File: src/rtl/mem_stage.sv
// mem_stage: pipeline memory stage issuing word loads/stores over a req/ack handshake,
// stalling upstream while an access is outstanding and parking in a sticky error state.
module mem_stage #(
    parameter int WORD     = 32,
    parameter int REG_SIZE = 5,
    parameter int TIMEOUT  = 64
) (
    input  logic                clk,
    input  logic                reset,
    input  logic [WORD-1:0]     writeDataM,
    input  logic [WORD-1:0]     ALUResultM,
    input  logic [WORD-1:0]     pcM,
    input  logic [REG_SIZE-1:0] writeRegM,
    input  logic                regWriteM,
    input  logic                memWriteM,
    input  logic                mem2regM,
    input  logic                zeroM,
    input  logic                branchM,
    input  logic                finishM,
    input  logic                validM,
    output logic                stallM,
    output logic                pcSrcM,
    output logic                dmem_req,
    output logic                dmem_we,
    output logic [WORD-1:0]     dmem_addr,
    output logic [WORD-1:0]     dmem_wdata,
    input  logic                dmem_ack,
    input  logic [WORD-1:0]     dmem_rdata,
    output logic [WORD-1:0]     readDataW,
    output logic [WORD-1:0]     ALUResultW,
    output logic [WORD-1:0]     pcW,
    output logic [REG_SIZE-1:0] writeRegW,
    output logic                regWriteW,
    output logic                mem2regW,
    output logic                finishW,
    output logic                validW,
    output logic                errW
);
    localparam int CW = $clog2(TIMEOUT + 1);

    typedef enum logic [1:0] {IDLE, WAIT, ERROR} state_t;

    state_t              state_q, state_d;
    logic [CW-1:0]       cnt_q, cnt_d;
    logic                err_q, err_d;
    logic [WORD-1:0]     rdata_q, rdata_d, alu_q, alu_d, pc_q, pc_d;
    logic [REG_SIZE-1:0] wreg_q, wreg_d;
    logic                rw_q, rw_d, m2r_q, m2r_d, fin_q, fin_d, val_q, val_d;
    logic                mem_op, misal, req, stall;

    always_comb begin
        mem_op  = validM & (memWriteM | mem2regM);
        misal   = ALUResultM[1:0] != 2'b00;
        state_d = state_q;
        cnt_d   = cnt_q;
        req     = 1'b0;
        stall   = 1'b0;
        case (state_q)
            IDLE: begin
                if (mem_op && misal) begin
                    stall   = 1'b1;
                    state_d = ERROR;
                end else if (mem_op) begin
                    req = 1'b1;
                    if (!dmem_ack) begin
                        stall   = 1'b1;
                        state_d = WAIT;
                        cnt_d   = CW'(1);
                    end
                end
            end
            WAIT: begin
                req = 1'b1;
                if (dmem_ack) begin
                    state_d = IDLE;
                    cnt_d   = '0;
                end else begin
                    stall   = 1'b1;
                    cnt_d   = cnt_q + 1'b1;
                    state_d = (cnt_d == CW'(TIMEOUT)) ? ERROR : WAIT;
                end
            end
            default: stall = 1'b1;
        endcase
        err_d   = err_q | (state_d == ERROR);
        // stall cycles load a fully zeroed bubble so W stays deterministic
        rdata_d = (!stall && validM && mem2regM && !memWriteM) ? dmem_rdata : '0;
        alu_d   = stall ? '0 : ALUResultM;
        pc_d    = stall ? '0 : pcM;
        wreg_d  = stall ? '0 : writeRegM;
        rw_d    = !stall & regWriteM;
        m2r_d   = !stall & mem2regM;
        fin_d   = !stall & finishM;
        val_d   = !stall & validM;
    end

    always_ff @(posedge clk or posedge reset) begin
        if (reset) begin
            state_q <= IDLE;
            cnt_q   <= '0;
            err_q   <= 1'b0;
            rdata_q <= '0;
            alu_q   <= '0;
            pc_q    <= '0;
            wreg_q  <= '0;
            rw_q    <= 1'b0;
            m2r_q   <= 1'b0;
            fin_q   <= 1'b0;
            val_q   <= 1'b0;
        end else begin
            state_q <= state_d;
            cnt_q   <= cnt_d;
            err_q   <= err_d;
            rdata_q <= rdata_d;
            alu_q   <= alu_d;
            pc_q    <= pc_d;
            wreg_q  <= wreg_d;
            rw_q    <= rw_d;
            m2r_q   <= m2r_d;
            fin_q   <= fin_d;
            val_q   <= val_d;
        end
    end

    // reset masks the combinational handshake so a held mem op cannot request during reset
    assign dmem_req   = req & !reset;
    assign dmem_we    = memWriteM & dmem_req;
    assign stallM     = stall & !reset;
    assign pcSrcM     = validM & branchM & zeroM & !stallM & !reset;
    assign dmem_addr  = ALUResultM;
    assign dmem_wdata = writeDataM;
    assign readDataW  = rdata_q;
    assign ALUResultW = alu_q;
    assign pcW        = pc_q;
    assign writeRegW  = wreg_q;
    assign regWriteW  = rw_q;
    assign mem2regW   = m2r_q;
    assign finishW    = fin_q;
    assign validW     = val_q;
    assign errW       = err_q;
endmodule

File: config.mk
export PLATFORM = ihp-sg13g2
export DESIGN_NAME = mem_stage
export DESIGN_NICKNAME = d
export VERILOG_FILES = /design/src/rtl/mem_stage.sv
export SDC_FILE = /design/constraint.sdc
export NUM_CORES = 1
export LEC_CHECK = 0
export ABC_CLOCK_PERIOD_IN_PS = 2820
export BUFFER_PORTS_ARGS = -buffer_cell sg13g2_buf_2
export CORE_UTILIZATION = 43
export CTS_CLUSTER_DIAMETER = 40
export DETAILED_ROUTE_END_ITERATION = 12
export MAX_ROUTING_LAYER = Metal4
export PLACE_DENSITY = 0.81
export SETUP_SLACK_MARGIN = 0.3
export SYNTH_ARGS = -nofsm -noshare
export SYNTH_HDL_FRONTEND = slang
export SYNTH_SLANG_ARGS = --single-unit
File: constraint.sdc
create_clock -name clk -period 2.82 [get_ports clk]
set_clock_uncertainty 0.05 [all_clocks]
set_input_delay 0.282 -clock clk [delete_from_list [all_inputs] [get_ports clk]]
set_output_delay 0.282 -clock clk [all_outputs]
set_load 0.01 [all_outputs]
==> run summary, run 1 <==
The run finished, with violations left. The final reports fail on max-fanout violations. In this run the power spent charging and discharging nets is 0.6265 mW. The ratio of routed vias to standard cells was 5.295; the quantity of I/O buffers inserted on ports was 252.

The growth of design area from synthesis to finish was 57.53%; the leakage power figure was 471.6 nW. For the final-layout fill cell count, the log shows 710. The startpoint identified for the worst register-to-register timing path is state_q[0]. During I/O placement, the number of pins put on the boundary was 317. The run gives 2.49 ns as the required time at the endpoint of the critical path. Tap insertion was completed with 0 tapcells. The HPWL after detailed placement is 15.70 mm. The synthesis warning total is 1, and the net switching fraction of the power is 16.45%. Sequential cells account for 57.6% of the total power.

The combinational fraction of design power is 5.4%. The clock buffer count from CTS is 49. For the Metal2 global-route usage, the log shows 32.04%. The slew at the pin closest to its max-slew limit is 0.2727 ns. The count of cells along the worst register-to-register path works out to 7. TritonCTS built the clock tree. The internal portion of the total power is 3.181 mW.

The final critical path takes up 67.28% of the cycle. VDD sags by at most 2990 uV. The logs give 527.1 MHz for the maximum clock frequency and 0 ns for the summed negative setup slack over all endpoints. Die span in x: 170.4 microns. The total overflow left after global routing is 0. The clock tree synthesis step divided the H-tree into 5 levels. Synthesis produced a netlist with a net count of 511. In this run the remaining antenna-violating nets after routing total 0. First element of the critical path: mem2regM. The number of antenna diodes in the final layout is 0. CTS placed an instance of sg13g2_buf_4 at the clock tree root. The logs give 0 for the number of buffers inserted to repair setup after CTS and 35 for the number of placement rows. Global routing used 13.35% of the available Metal3 tracks. The tools report the register-to-register setup slack as 1.20 ns. The global routing's busiest layer was Metal2. The worst hold path depth is 4, and the height of the chip is 170.4 microns. Entering global routing, the biggest net connects 17 pins. The final hold violation count is 0. The cell taking the most area after synthesis is sg13g2_dfrbpq_1.

The startpoint class of the critical path is an input pin. The logs give 1542 sq um for the area occupied by multi-input gates and 3955 for the total via count after detailed routing. The Metal4 track demand over resource in global routing is 1.289%. Across the run, the number of max-cap violations was 0. The buffer depth of the longest clock path came out at 3.

The register bit total from synthesis was 115. Of the cells placed in the final design, the portion with a size suffix greater than 1 is 40.70%. The CTS clock-pin slew for the worst setup and hold paths works out to 0.04 ns. Along the worst path, the maximum fanout reaches 8. Cell area after placement: 9783 sq um.

Following the worst setup path forward leads to its endpoint at pcSrcM. The minimum period implied by the final worst setup slack came out at 1.897 ns. The run gives 44.20% as the initial standard-cell utilization of the core. The tools report the number of max-slew violations in the final report as 0.

After synthesis, the cell types taking the most area are sg13g2_dfrbpq_1, sg13g2_and2_1, sg13g2_buf_1. For the arrival time of data at the critical path endpoint, the log shows 1.57 ns. The run gives 0 as the number of DRC violations after detailed routing. The global router's overall resource usage is 15.36%. The tightest min-delay check is of the input pin to register type. The region available for standard cell placement spans 17840 sq um. In this run the critical register-to-register path is captured at pcW[8]. Total of cells resized after clock tree synthesis: 0.

The die covers 29050 sq um. The cell area after layout was 12430 sq um; the detailed-route wire length was 24.14 mm. For the number of nets at the end of the flow, the log shows 879. The initial antenna violation count came out at 0. Measured against its own limit, the worst slew margin works out to 89.12%. At the end of routability-driven placement, the weighted congestion stood at 0.6707.

Cells fill 69.63% of the core in the end. The total number of clock tree sinks was 115. Dividing the detail-routed wire length by the instance count gives 32.31 microns. The top cell types in the final layout, fill and taps aside, are sg13g2_buf_2, sg13g2_dfrbpq_1, sg13g2_and2_1.

Per report_power, the clock group accounts for 37.0% of the total. After synthesis, the mean cell area works out to 21.43 sq um. After synthesis the cells add up to 7887 sq um. The worst setup path is of the input pin to primary output kind. The cell count after synthesis came out at 368.

Synthesis instantiated 25 different standard cells from the library. Setup repair after global routing left no endpoint under its margin. The number of max-fanout violations in the final report is 1, and the DRC marker count from the first detailed-route iteration is 329.

The first TritonRoute pass finished after 4 iterations. The clock reaches the later pin of the worst-skew pair after 0.42 ns. The most common cell after layout, fill and taps aside is sg13g2_buf_2. Of the synthesized area, sequential elements account for 71.43%. The synthesized design devotes to its leading area cell type 71.43% of total area. For the via count of the first global-routing pass, the log shows 4059.

Registers take 5634 sq um. The first global-routing pass estimated 34.62 mm of wire. Setup violations remaining at the end of the flow were counted as 0. STA classifies the critical path endpoint as a primary output. The ratio of total power to cell area came out at 306.5 nW/um^2.
[power groups by stage]
stage                     Sequential (mW)  Clock (mW)  Combinational (mW)
after detailed placement             2.22           0               0.110
after global routing                 2.19        1.52               0.219
after CTS                            2.19        1.40               0.201
after global placement               2.22           0               0.107
final                                2.19        1.41               0.207
after floorplan                      2.23           0              0.0487
[per-layer routing]
metal   up-vias  share of wire [%]  wire length (microns)
Metal2     1865                 60                  14600
Metal1     1948                  -                      -
Metal5        -                  0                      0
Metal3      142                 35                   8464
Metal4        0                4.4                   1071
[worst min path at each step]
stage / start / endpoint
finish: dmem_ack / cnt_q[0]
global route: dmem_ack / cnt_q[0]
CTS: validM / validW
detailed placement: errW / errW
global placement: errW / errW
floorplan: errW / errW
[metrics by stage]
| step | hold slack (ns) | setup WS, ns | instances | power (mW) |
|---|---|---|---|---|
| after floorplan | 0.2342 | 0.3081 | 368 | 2.276 |
| after global placement | 0.2272 | 1.014 | 580 | 2.325 |
| after detailed placement | 0.2473 | 0.9115 | 580 | 2.328 |
| after CTS | 0.001064 | 1.004 | 745 | 3.791 |
| after global routing | 0.08443 | 0.8093 | 747 | 3.924 |
| final | 0.1045 | 0.9228 | 747 | 3.808 |
[cell usage after synthesis]
cell type	n
sg13g2_nand4_1	2
sg13g2_nor2_1	6
sg13g2_buf_8	6
sg13g2_nand2_1	9
sg13g2_nor2b_1	4
sg13g2_and2_1	107
sg13g2_nand3_1	2
sg13g2_a21oi_2	1
sg13g2_o21ai_1	10
sg13g2_nor3_1	1
sg13g2_buf_2	2
sg13g2_nor3_2	1
sg13g2_or4_1	1
sg13g2_and4_1	2
sg13g2_dfrbpq_1	115
sg13g2_a22oi_1	4
sg13g2_buf_1	67
sg13g2_a221oi_1	1
sg13g2_inv_1	12
sg13g2_xnor2_1	1
sg13g2_nand3b_1	3
sg13g2_nand2b_1	2
sg13g2_or2_1	2
sg13g2_a21oi_1	6
sg13g2_nor4_1	1
[repair_timing]
item	CTS	global route
hold buffers	103	2
hold endpoints to repair	103	2
endpoints found under the setup margin	0	0
[registers in the layout, indices dropped and copies added, names as in the netlist]
register    count
pcW            32
errW            1
readDataW      32
finishW         1
state_q         2
cnt_q           7
regWriteW       1
mem2regW        1
ALUResultW     32
writeRegW       5
validW          1
[cell type report]
cell class	instances	area share [%]
Inverter	12	0.5257
Multi-Input combinational cell	166	12.41
Clock inverter	13	0.5695
Sequential cell	115	45.34
Clock buffer	49	6.893
Timing Repair Buffer	392	34.26
[critical path, stage by stage]
cell,delay (ns)
sg13g2_dlygate4sd3_1,0.36
sg13g2_buf_2,0.08
sg13g2_o21ai_1,0.24
sg13g2_nand2_1,0.16
sg13g2_a21oi_2,0.17
sg13g2_and4_1,0.19
sg13g2_buf_2,0.09
[cell families after synthesis]
group                     synth area share, %
xor gates and xnor gates               0.1840
DFF                                     71.43
AOI/OAI and AO/OA                       2.759
and+or+nand+nor                         16.61
buffers and inverters                   9.018
Power figures use the tool's default switching activity.
==> run 2, diff against run 1 <==
Settings changed: ABC_CLOCK_PERIOD_IN_PS 2820 to 1800.
Clock period 2.82 ns to 1.8 ns, I/O delays scaled along.
==> run summary, run 2 (same netlist as run 1, synthesis figures left out) <==
The worst-case IR drop observed on VDD is 5566 uV. Setup violations remaining at the end of the flow were counted as 0. The number of DRC violations after detailed routing is 0, and the wire length of the first global-routing pass is 34.62 mm. Entering global routing, the biggest net connects 17 pins. The logs give 0 for the overflow left after global routing and 4 for the number of detailed-routing iterations run before antenna repair.

After the first detailed-routing iteration, the DRC count stood at 305. The internal portion of the total power is 4.991 mW. The register-to-register setup slack came out at 0.41 ns. The area enclosed by the die boundary was 29050 sq um. The run finished, with violations left. The logs give 665.1 MHz for the maximum clock frequency and 0.6668 for the final weighted congestion in routability-driven placement. The die span in x is 170.4 microns.

Dividing the final minimum period by the clock period gives 83.52%. The buffer depth of the longest clock path is 3, and the largest fanout on the critical path is 4. Final-layout fill cell count: 722. The total of max-cap violations came out at 0. The growth of design area from synthesis to finish is 60.50%, and the combinational fraction of design power is 5.6%. The final layout contains 899 nets. The final reports fail on max-fanout violations.

The logs give 0.41 ns for the insertion delay to the later sink of the worst-skew pair and 44.20% for the initial standard-cell utilization of the core. In this run the tightest slew margin relative to its limit is 88.26%. The repair_antennas step left the layout with diodes totalling 0. In this run the power density over the cells is 468.5 nW/um^2.

The worst setup path is launched from an input pin. The run gives 0 ns as the summed negative setup slack over all endpoints. The final layout contains routed wiring with a total length of 24.17 mm. Port buffering added 252 buffers.

During tapcell insertion the tool placed 0 well taps. Worst min-delay path category: input pin to register. The library cell used most frequently in the layout, excluding fill and tap cells, is sg13g2_buf_2.

After detailed routing, the average wire length per cell comes to 31.52 microns. The run gives 1.27 ns as the arrival time of data at the critical path endpoint. The run gives 5.930 mW as the overall power after layout. The CTS clock-pin slew for the worst setup and hold paths was 0.04 ns.

Sequential cells account for 58.0% of the total power. The logs give 0 for the final hold violation count and 458.2 nW for the leakage power figure. For this design, the sink count on the clock tree is 115. The die is 170.4 microns tall. The run gives 1 as the number of max-fanout violations in the final report. The part of the total power dissipated in the clock network was 36.4%.

In this run the clock root is driven by a sg13g2_buf_4. Once detail routing completed, the nets flagged for antenna violations numbered 0. In the layout the commonest cells are sg13g2_buf_2, sg13g2_dfrbpq_1, sg13g2_and2_1. The detailed-routed wire length on Metal3 was 8.616 mm. The worst setup path is of the input pin to primary output kind.

Buffers inserted during clock tree synthesis total 49. The reported net switching power came out at 0.9391 mW. The run gives 1.57 ns as the required time at the endpoint of the critical path. The routed design could run at a clock period as short as 1.503 ns. The H-tree was split into 5 levels. The critical path capture point type was a primary output. For the global router's overall resource usage, the log shows 15.18%. TritonCTS built the clock tree.

Net switching is 15.83% of the power. The ratio of routed vias to standard cells is 5.267, and the placeable core area is 17840 sq um. Including well taps, the total number of placed cells is 588. The initial antenna violation count came out at 0. For the pin with the worst max-slew slack, the measured transition is 0.2944 ns.

The via count of the first global-routing pass is 4156, and the post-detailed-placement half-perimeter wirelength is 15.49 mm. The post-route netlist has 41.46% of its cells at a drive strength greater than 1. Setup repair after global routing could not meet its margin everywhere.

In the detailed route, the total length drawn on Metal4 is 1.070 mm. In this run the core area contains 35 standard-cell rows. The routed layout has 4040 vias. The logs give 14.49 mm for the routed length on Metal2 and 0 for the number of max-slew violations in the final report. Cells fill 70.94% of the core in the end. The number of placed I/O pins is 317, and the final standard cell count with taps included and fillers excluded is 767.
[run 2: cell types whose count changed in the layout (fill, tap and decap cells not counted)]
cell	change
sg13g2_buf_2	+4
sg13g2_buf_1	+11
sg13g2_nor2_2	+1
sg13g2_dfrbpq_2	+2
sg13g2_nand2_1	-1
sg13g2_inv_2	+2
sg13g2_nor2_1	-1
sg13g2_nor2b_2	+1
sg13g2_dlygate4sd2_1	+2
sg13g2_inv_1	-2
sg13g2_buf_8	+3
sg13g2_nand2_2	+1
sg13g2_dfrbpq_1	-2
sg13g2_nor2b_1	-1
[run 2: metrics by stage]
step	setup WS [ns]	area (sq um)	hold slack (ns)
2_1_floorplan	0.3542	7889	0.2165
6_report	0.2966	12660	0.05765
4_1_cts	0.3102	12570	0.03040
3_3_place_gp	0.3723	9850	0.2310
3_5_place_dp	0.3045	9850	0.2280
5_1_grt	0.2359	12660	0.04864
[run 2: final timing paths]
kind	to	cells past startpoint	startpoint
max	stallM	8	ALUResultM[1]
min	readDataW[21]	4	mem2regM
max reg2reg	readDataW[23]	8	state_q[1]
min reg2reg	errW	2	errW
max in group asynchronous	readDataW[24]	5	reset
min in group asynchronous	cnt_q[2]	3	reset
[run 2: power groups by stage]
stage	sequential, mW	combinational [mW]	clock (mW)
final	3.44	0.335	2.16
after global routing	3.43	0.355	2.32
after CTS	3.44	0.320	2.15
after detailed placement	3.47	0.174	0
after global placement	3.47	0.171	0
after floorplan	3.48	0.0764	0
[run 2: area by class of cell]
cell class	count	area, sq um	area share [%]
Clock buffer	49	856.4	6.765
Multi-Input combinational cell	166	1553	12.27
Inverter	12	68.95	0.5446
Sequential cell	115	5637	44.53
Clock inverter	13	70.76	0.5590
Timing Repair Buffer	412	4473	35.33
[run 2: critical path, stage by stage]
cell	delay (ns)
sg13g2_dlygate4sd3_1	0.35
sg13g2_buf_2	0.10
sg13g2_nor2_2	0.06
sg13g2_o21ai_1	0.20
sg13g2_a21oi_2	0.13
sg13g2_buf_2	0.10
sg13g2_nor2_1	0.05
sg13g2_buf_2	0.09
[run 2: timing repair]
| action | 4_1_cts | 5_1_grt |
|---|---|---|
| pin swaps | 1 | 7 |
| hold buffers | 107 | 0 |
| endpoints found under the hold margin | 108 | 0 |
| resized for setup | 0 | 15 |
| setup buffers | 6 | 4 |
| endpoints found under the setup margin | 2 | 60 |
[run 2: layer usage]
| layer | part of all wire [%] | track usage (%) | up-vias |
|---|---|---|---|
| Metal1 | - | - | 1979 |
| Metal2 | 60 | 30.88 | 1902 |
| Metal3 | 36 | 13.96 | 159 |
| Metal4 | 4.4 | 1.069 | 0 |
| Metal5 | 0 | - | - |
==> run 3, diff against run 2 <==
Settings changed: ABC_CLOCK_PERIOD_IN_PS 1800 to 1450.
Clock period 1.8 ns to 1.45 ns, I/O delays scaled along.
==> run summary, run 3 (same netlist as run 1, synthesis figures left out) <==
The worst hold path passes through 5 cells. The overflow left after global routing is 0, and the number of DRC violations after detailed routing is 0. For this run, the share of the core covered by cells in the final layout is 73.82%. From synthesis to final layout, the design area changed by 67.01%.

The tools report the required time at the endpoint of the critical path as 1.68 ns. The tools report the DRC marker count from the first detailed-route iteration as 235. The final setup violation count is 1, and the worst IR drop on VDD is 4781 uV. For the routed length on Metal2, the log shows 15.58 mm. The clock passes through at most 3 buffers. After clock tree synthesis, the clock-pin slew on the worst setup and hold paths is 0.04 ns.

The share of total power dissipated in sequential elements is 57.6%. For the worst flop-to-flop path, the logic depth is 16. For the number of placed I/O pins, the log shows 317. The internal portion of the total power is 6.196 mW. The minimum period implied by the final worst setup slack is 1.527 ns, and the initial standard-cell utilization of the core is 44.20%. The net count of the finished layout is 919. Summed over all nets, wire length on Metal3 after detailed routing comes to 8.650 mm.

The net switching fraction of the power was 16.38%; the total number of clock tree sinks was 115. The final reports fail on max-fanout violations, negative setup slack. Setup repair after global routing could not meet its margin everywhere.

In the global route stage, overall resource usage came out at 15.87%. Leaving out fill and tap cells, the most frequent cell in the layout is sg13g2_buf_2. The multi-input combinational cells in the finished layout cover a total of 1571 sq um. In the routed layout, each cell is associated on average with a via count of 5.321.

The worst-case setup margin in the final layout was -0.07746 ns; the arrival time of data at the critical path endpoint was 1.76 ns. The startpoint class of the critical path is a register. In this run the remaining antenna-violating nets after routing total 0.

The flow ran to the end, but the final reports show violations. The share of total power dissipated in combinational logic is 5.6%. The core region is 17840 sq um. The leakage power figure was 438.5 nW; the number of detailed-routing iterations run before antenna repair was 4. In this run the power spent charging and discharging nets is 1.214 mW. The post-detailed-placement half-perimeter wirelength came out at 15.55 mm.

After filler insertion, the fill cell instance count of the layout stands at 692. For this floorplan the total number of well-tap instances is 0. The critical path is of the register to register type. The tool flagged a number of max-cap violations equal to 0. TritonCTS built the clock tree. Across all layers, the routed design uses 4188 vias. Detailed routing placed a total of 1.302 mm of wire on Metal4.

The worst pin sits at a relative slew slack of 90.23%. The ratio of total power to cell area was 562.5 nW/um^2. The top cell types in the final layout, fill and taps aside, are sg13g2_buf_2, sg13g2_dfrbpq_1, sg13g2_and2_1, sg13g2_dlygate4sd3_1, sg13g2_buf_1. The largest net degree at the start of global routing is 17, and the final weighted congestion in routability-driven placement is 0.6637.

The number of max-fanout violations in the final report is 1, and the part of the total power dissipated in the clock network is 36.8%. The area enclosed by the die boundary came out at 29050 sq um. Dividing the detail-routed wire length by the instance count gives 32.44 microns. Root buffer cell: sg13g2_buf_4.

The worst setup path is captured at a register. The total number of H-tree levels came out at 5. Once placement completed, the tool counted placed cells totaling 587. In this run the horizontal extent of the chip is 170.4 microns. The number of placement rows is 35, and the wire length of the first global-routing pass is 35.73 mm. Static timing analysis puts the maximum clock frequency at 654.7 MHz. The initial antenna violation count is 0. The sequential cells in the finished layout cover a total of 5637 sq um.

Slew at the pin closest to its max-slew limit: 0.2449 ns. The height of the chip works out to 170.4 microns. The path class of the tightest hold or removal check is input pin to register.

The via count of the first global-routing pass is 4239, and the largest fanout on the critical path is 3. Clock tree synthesis inserted a total of 49 buffers. The final standard cell count with taps included and fillers excluded is 787, and the number of max-slew violations in the final report is 0. The repair_antennas step left the layout with diodes totalling 0.

For the worst-skew pair, the clock arrives at the later sink with an insertion delay of 0.42 ns. The routed design has 25.53 mm of wire. The final hold violation count is 0, and the fraction of layout cells with a size suffix above 1 is 43.96%. During placement, the flow inserted port buffers numbering 252. After layout, the worst path uses 105.3% of the clock period.
[run 3: worst paths after layout]
kind,start,end,slack [ns]
hold reg to reg,errW,errW,0.27
min in group asynchronous,reset,pcW[15],0.09
setup / recovery,state_q[1],cnt_q[0],-0.08
max in group asynchronous,reset,ALUResultW[21],0.90
setup reg to reg,state_q[1],cnt_q[0],-0.08
hold / removal,mem2regM,readDataW[13],0.05
[run 3: area by class of cell]
type	instances	share of cell area [%]
inverter	12	0.5647
clock buffer	49	6.501
timing repair buffer	432	37.67
clock inverter	13	0.5372
multi-input combinational	166	11.93
sequential	115	42.80
[run 3: what timing repair did]
action                                  CTS  global route
hold endpoints to repair                107             0
hold buffers                            107             0
setup buffers                            26             5
endpoints found under the setup margin   82            87
pin swaps                                 6             4
resized for setup                        17            42
[run 3: power by group through the flow]
stage	logic, mW	registers (mW)	clock network, mW
6_report	0.415	4.27	2.73
4_1_cts	0.399	4.27	2.70
3_5_place_dp	0.218	4.31	0
2_1_floorplan	0.0951	4.31	0
3_3_place_gp	0.212	4.31	0
5_1_grt	0.437	4.26	2.94
[run 3: metal layers]
metal	global-route usage (%)	share of wire (%)	vias to the layer above
Metal1	-	-	2020
Metal2	33.29	61	1973
Metal3	13.53	34	195
Metal4	1.494	5.1	0
Metal5	-	0	-
[run 3: critical path: stages (launching register included)]
cell             delay (ns)
sg13g2_dfrbpq_2        0.22
sg13g2_buf_8           0.08
sg13g2_nand2b_1        0.08
sg13g2_buf_1           0.08
sg13g2_buf_1           0.07
sg13g2_buf_1           0.07
sg13g2_buf_1           0.08
sg13g2_buf_1           0.07
sg13g2_buf_1           0.06
sg13g2_buf_1           0.06
sg13g2_buf_1           0.06
sg13g2_buf_1           0.07
sg13g2_buf_1           0.08
sg13g2_buf_1           0.08
sg13g2_buf_2           0.09
sg13g2_nand2_2         0.05
sg13g2_o21ai_1         0.05
[run 3: stage by stage]
stage	total power [mW]	TNS [ns]	hold WS (ns)	worst slack (ns)	cell area, sq um
after floorplan	4.409	0	0.1815	0.4123	7893
after global placement	4.526	0	0.2260	0.2348	9914
after detailed placement	4.531	0	0.2279	0.1725	9914
after CTS	7.368	0	0.02909	0.08429	12850
after global routing	7.637	-0.2195	0.03276	-0.1285	13170
final	7.410	-0.07746	0.05443	-0.07746	13170
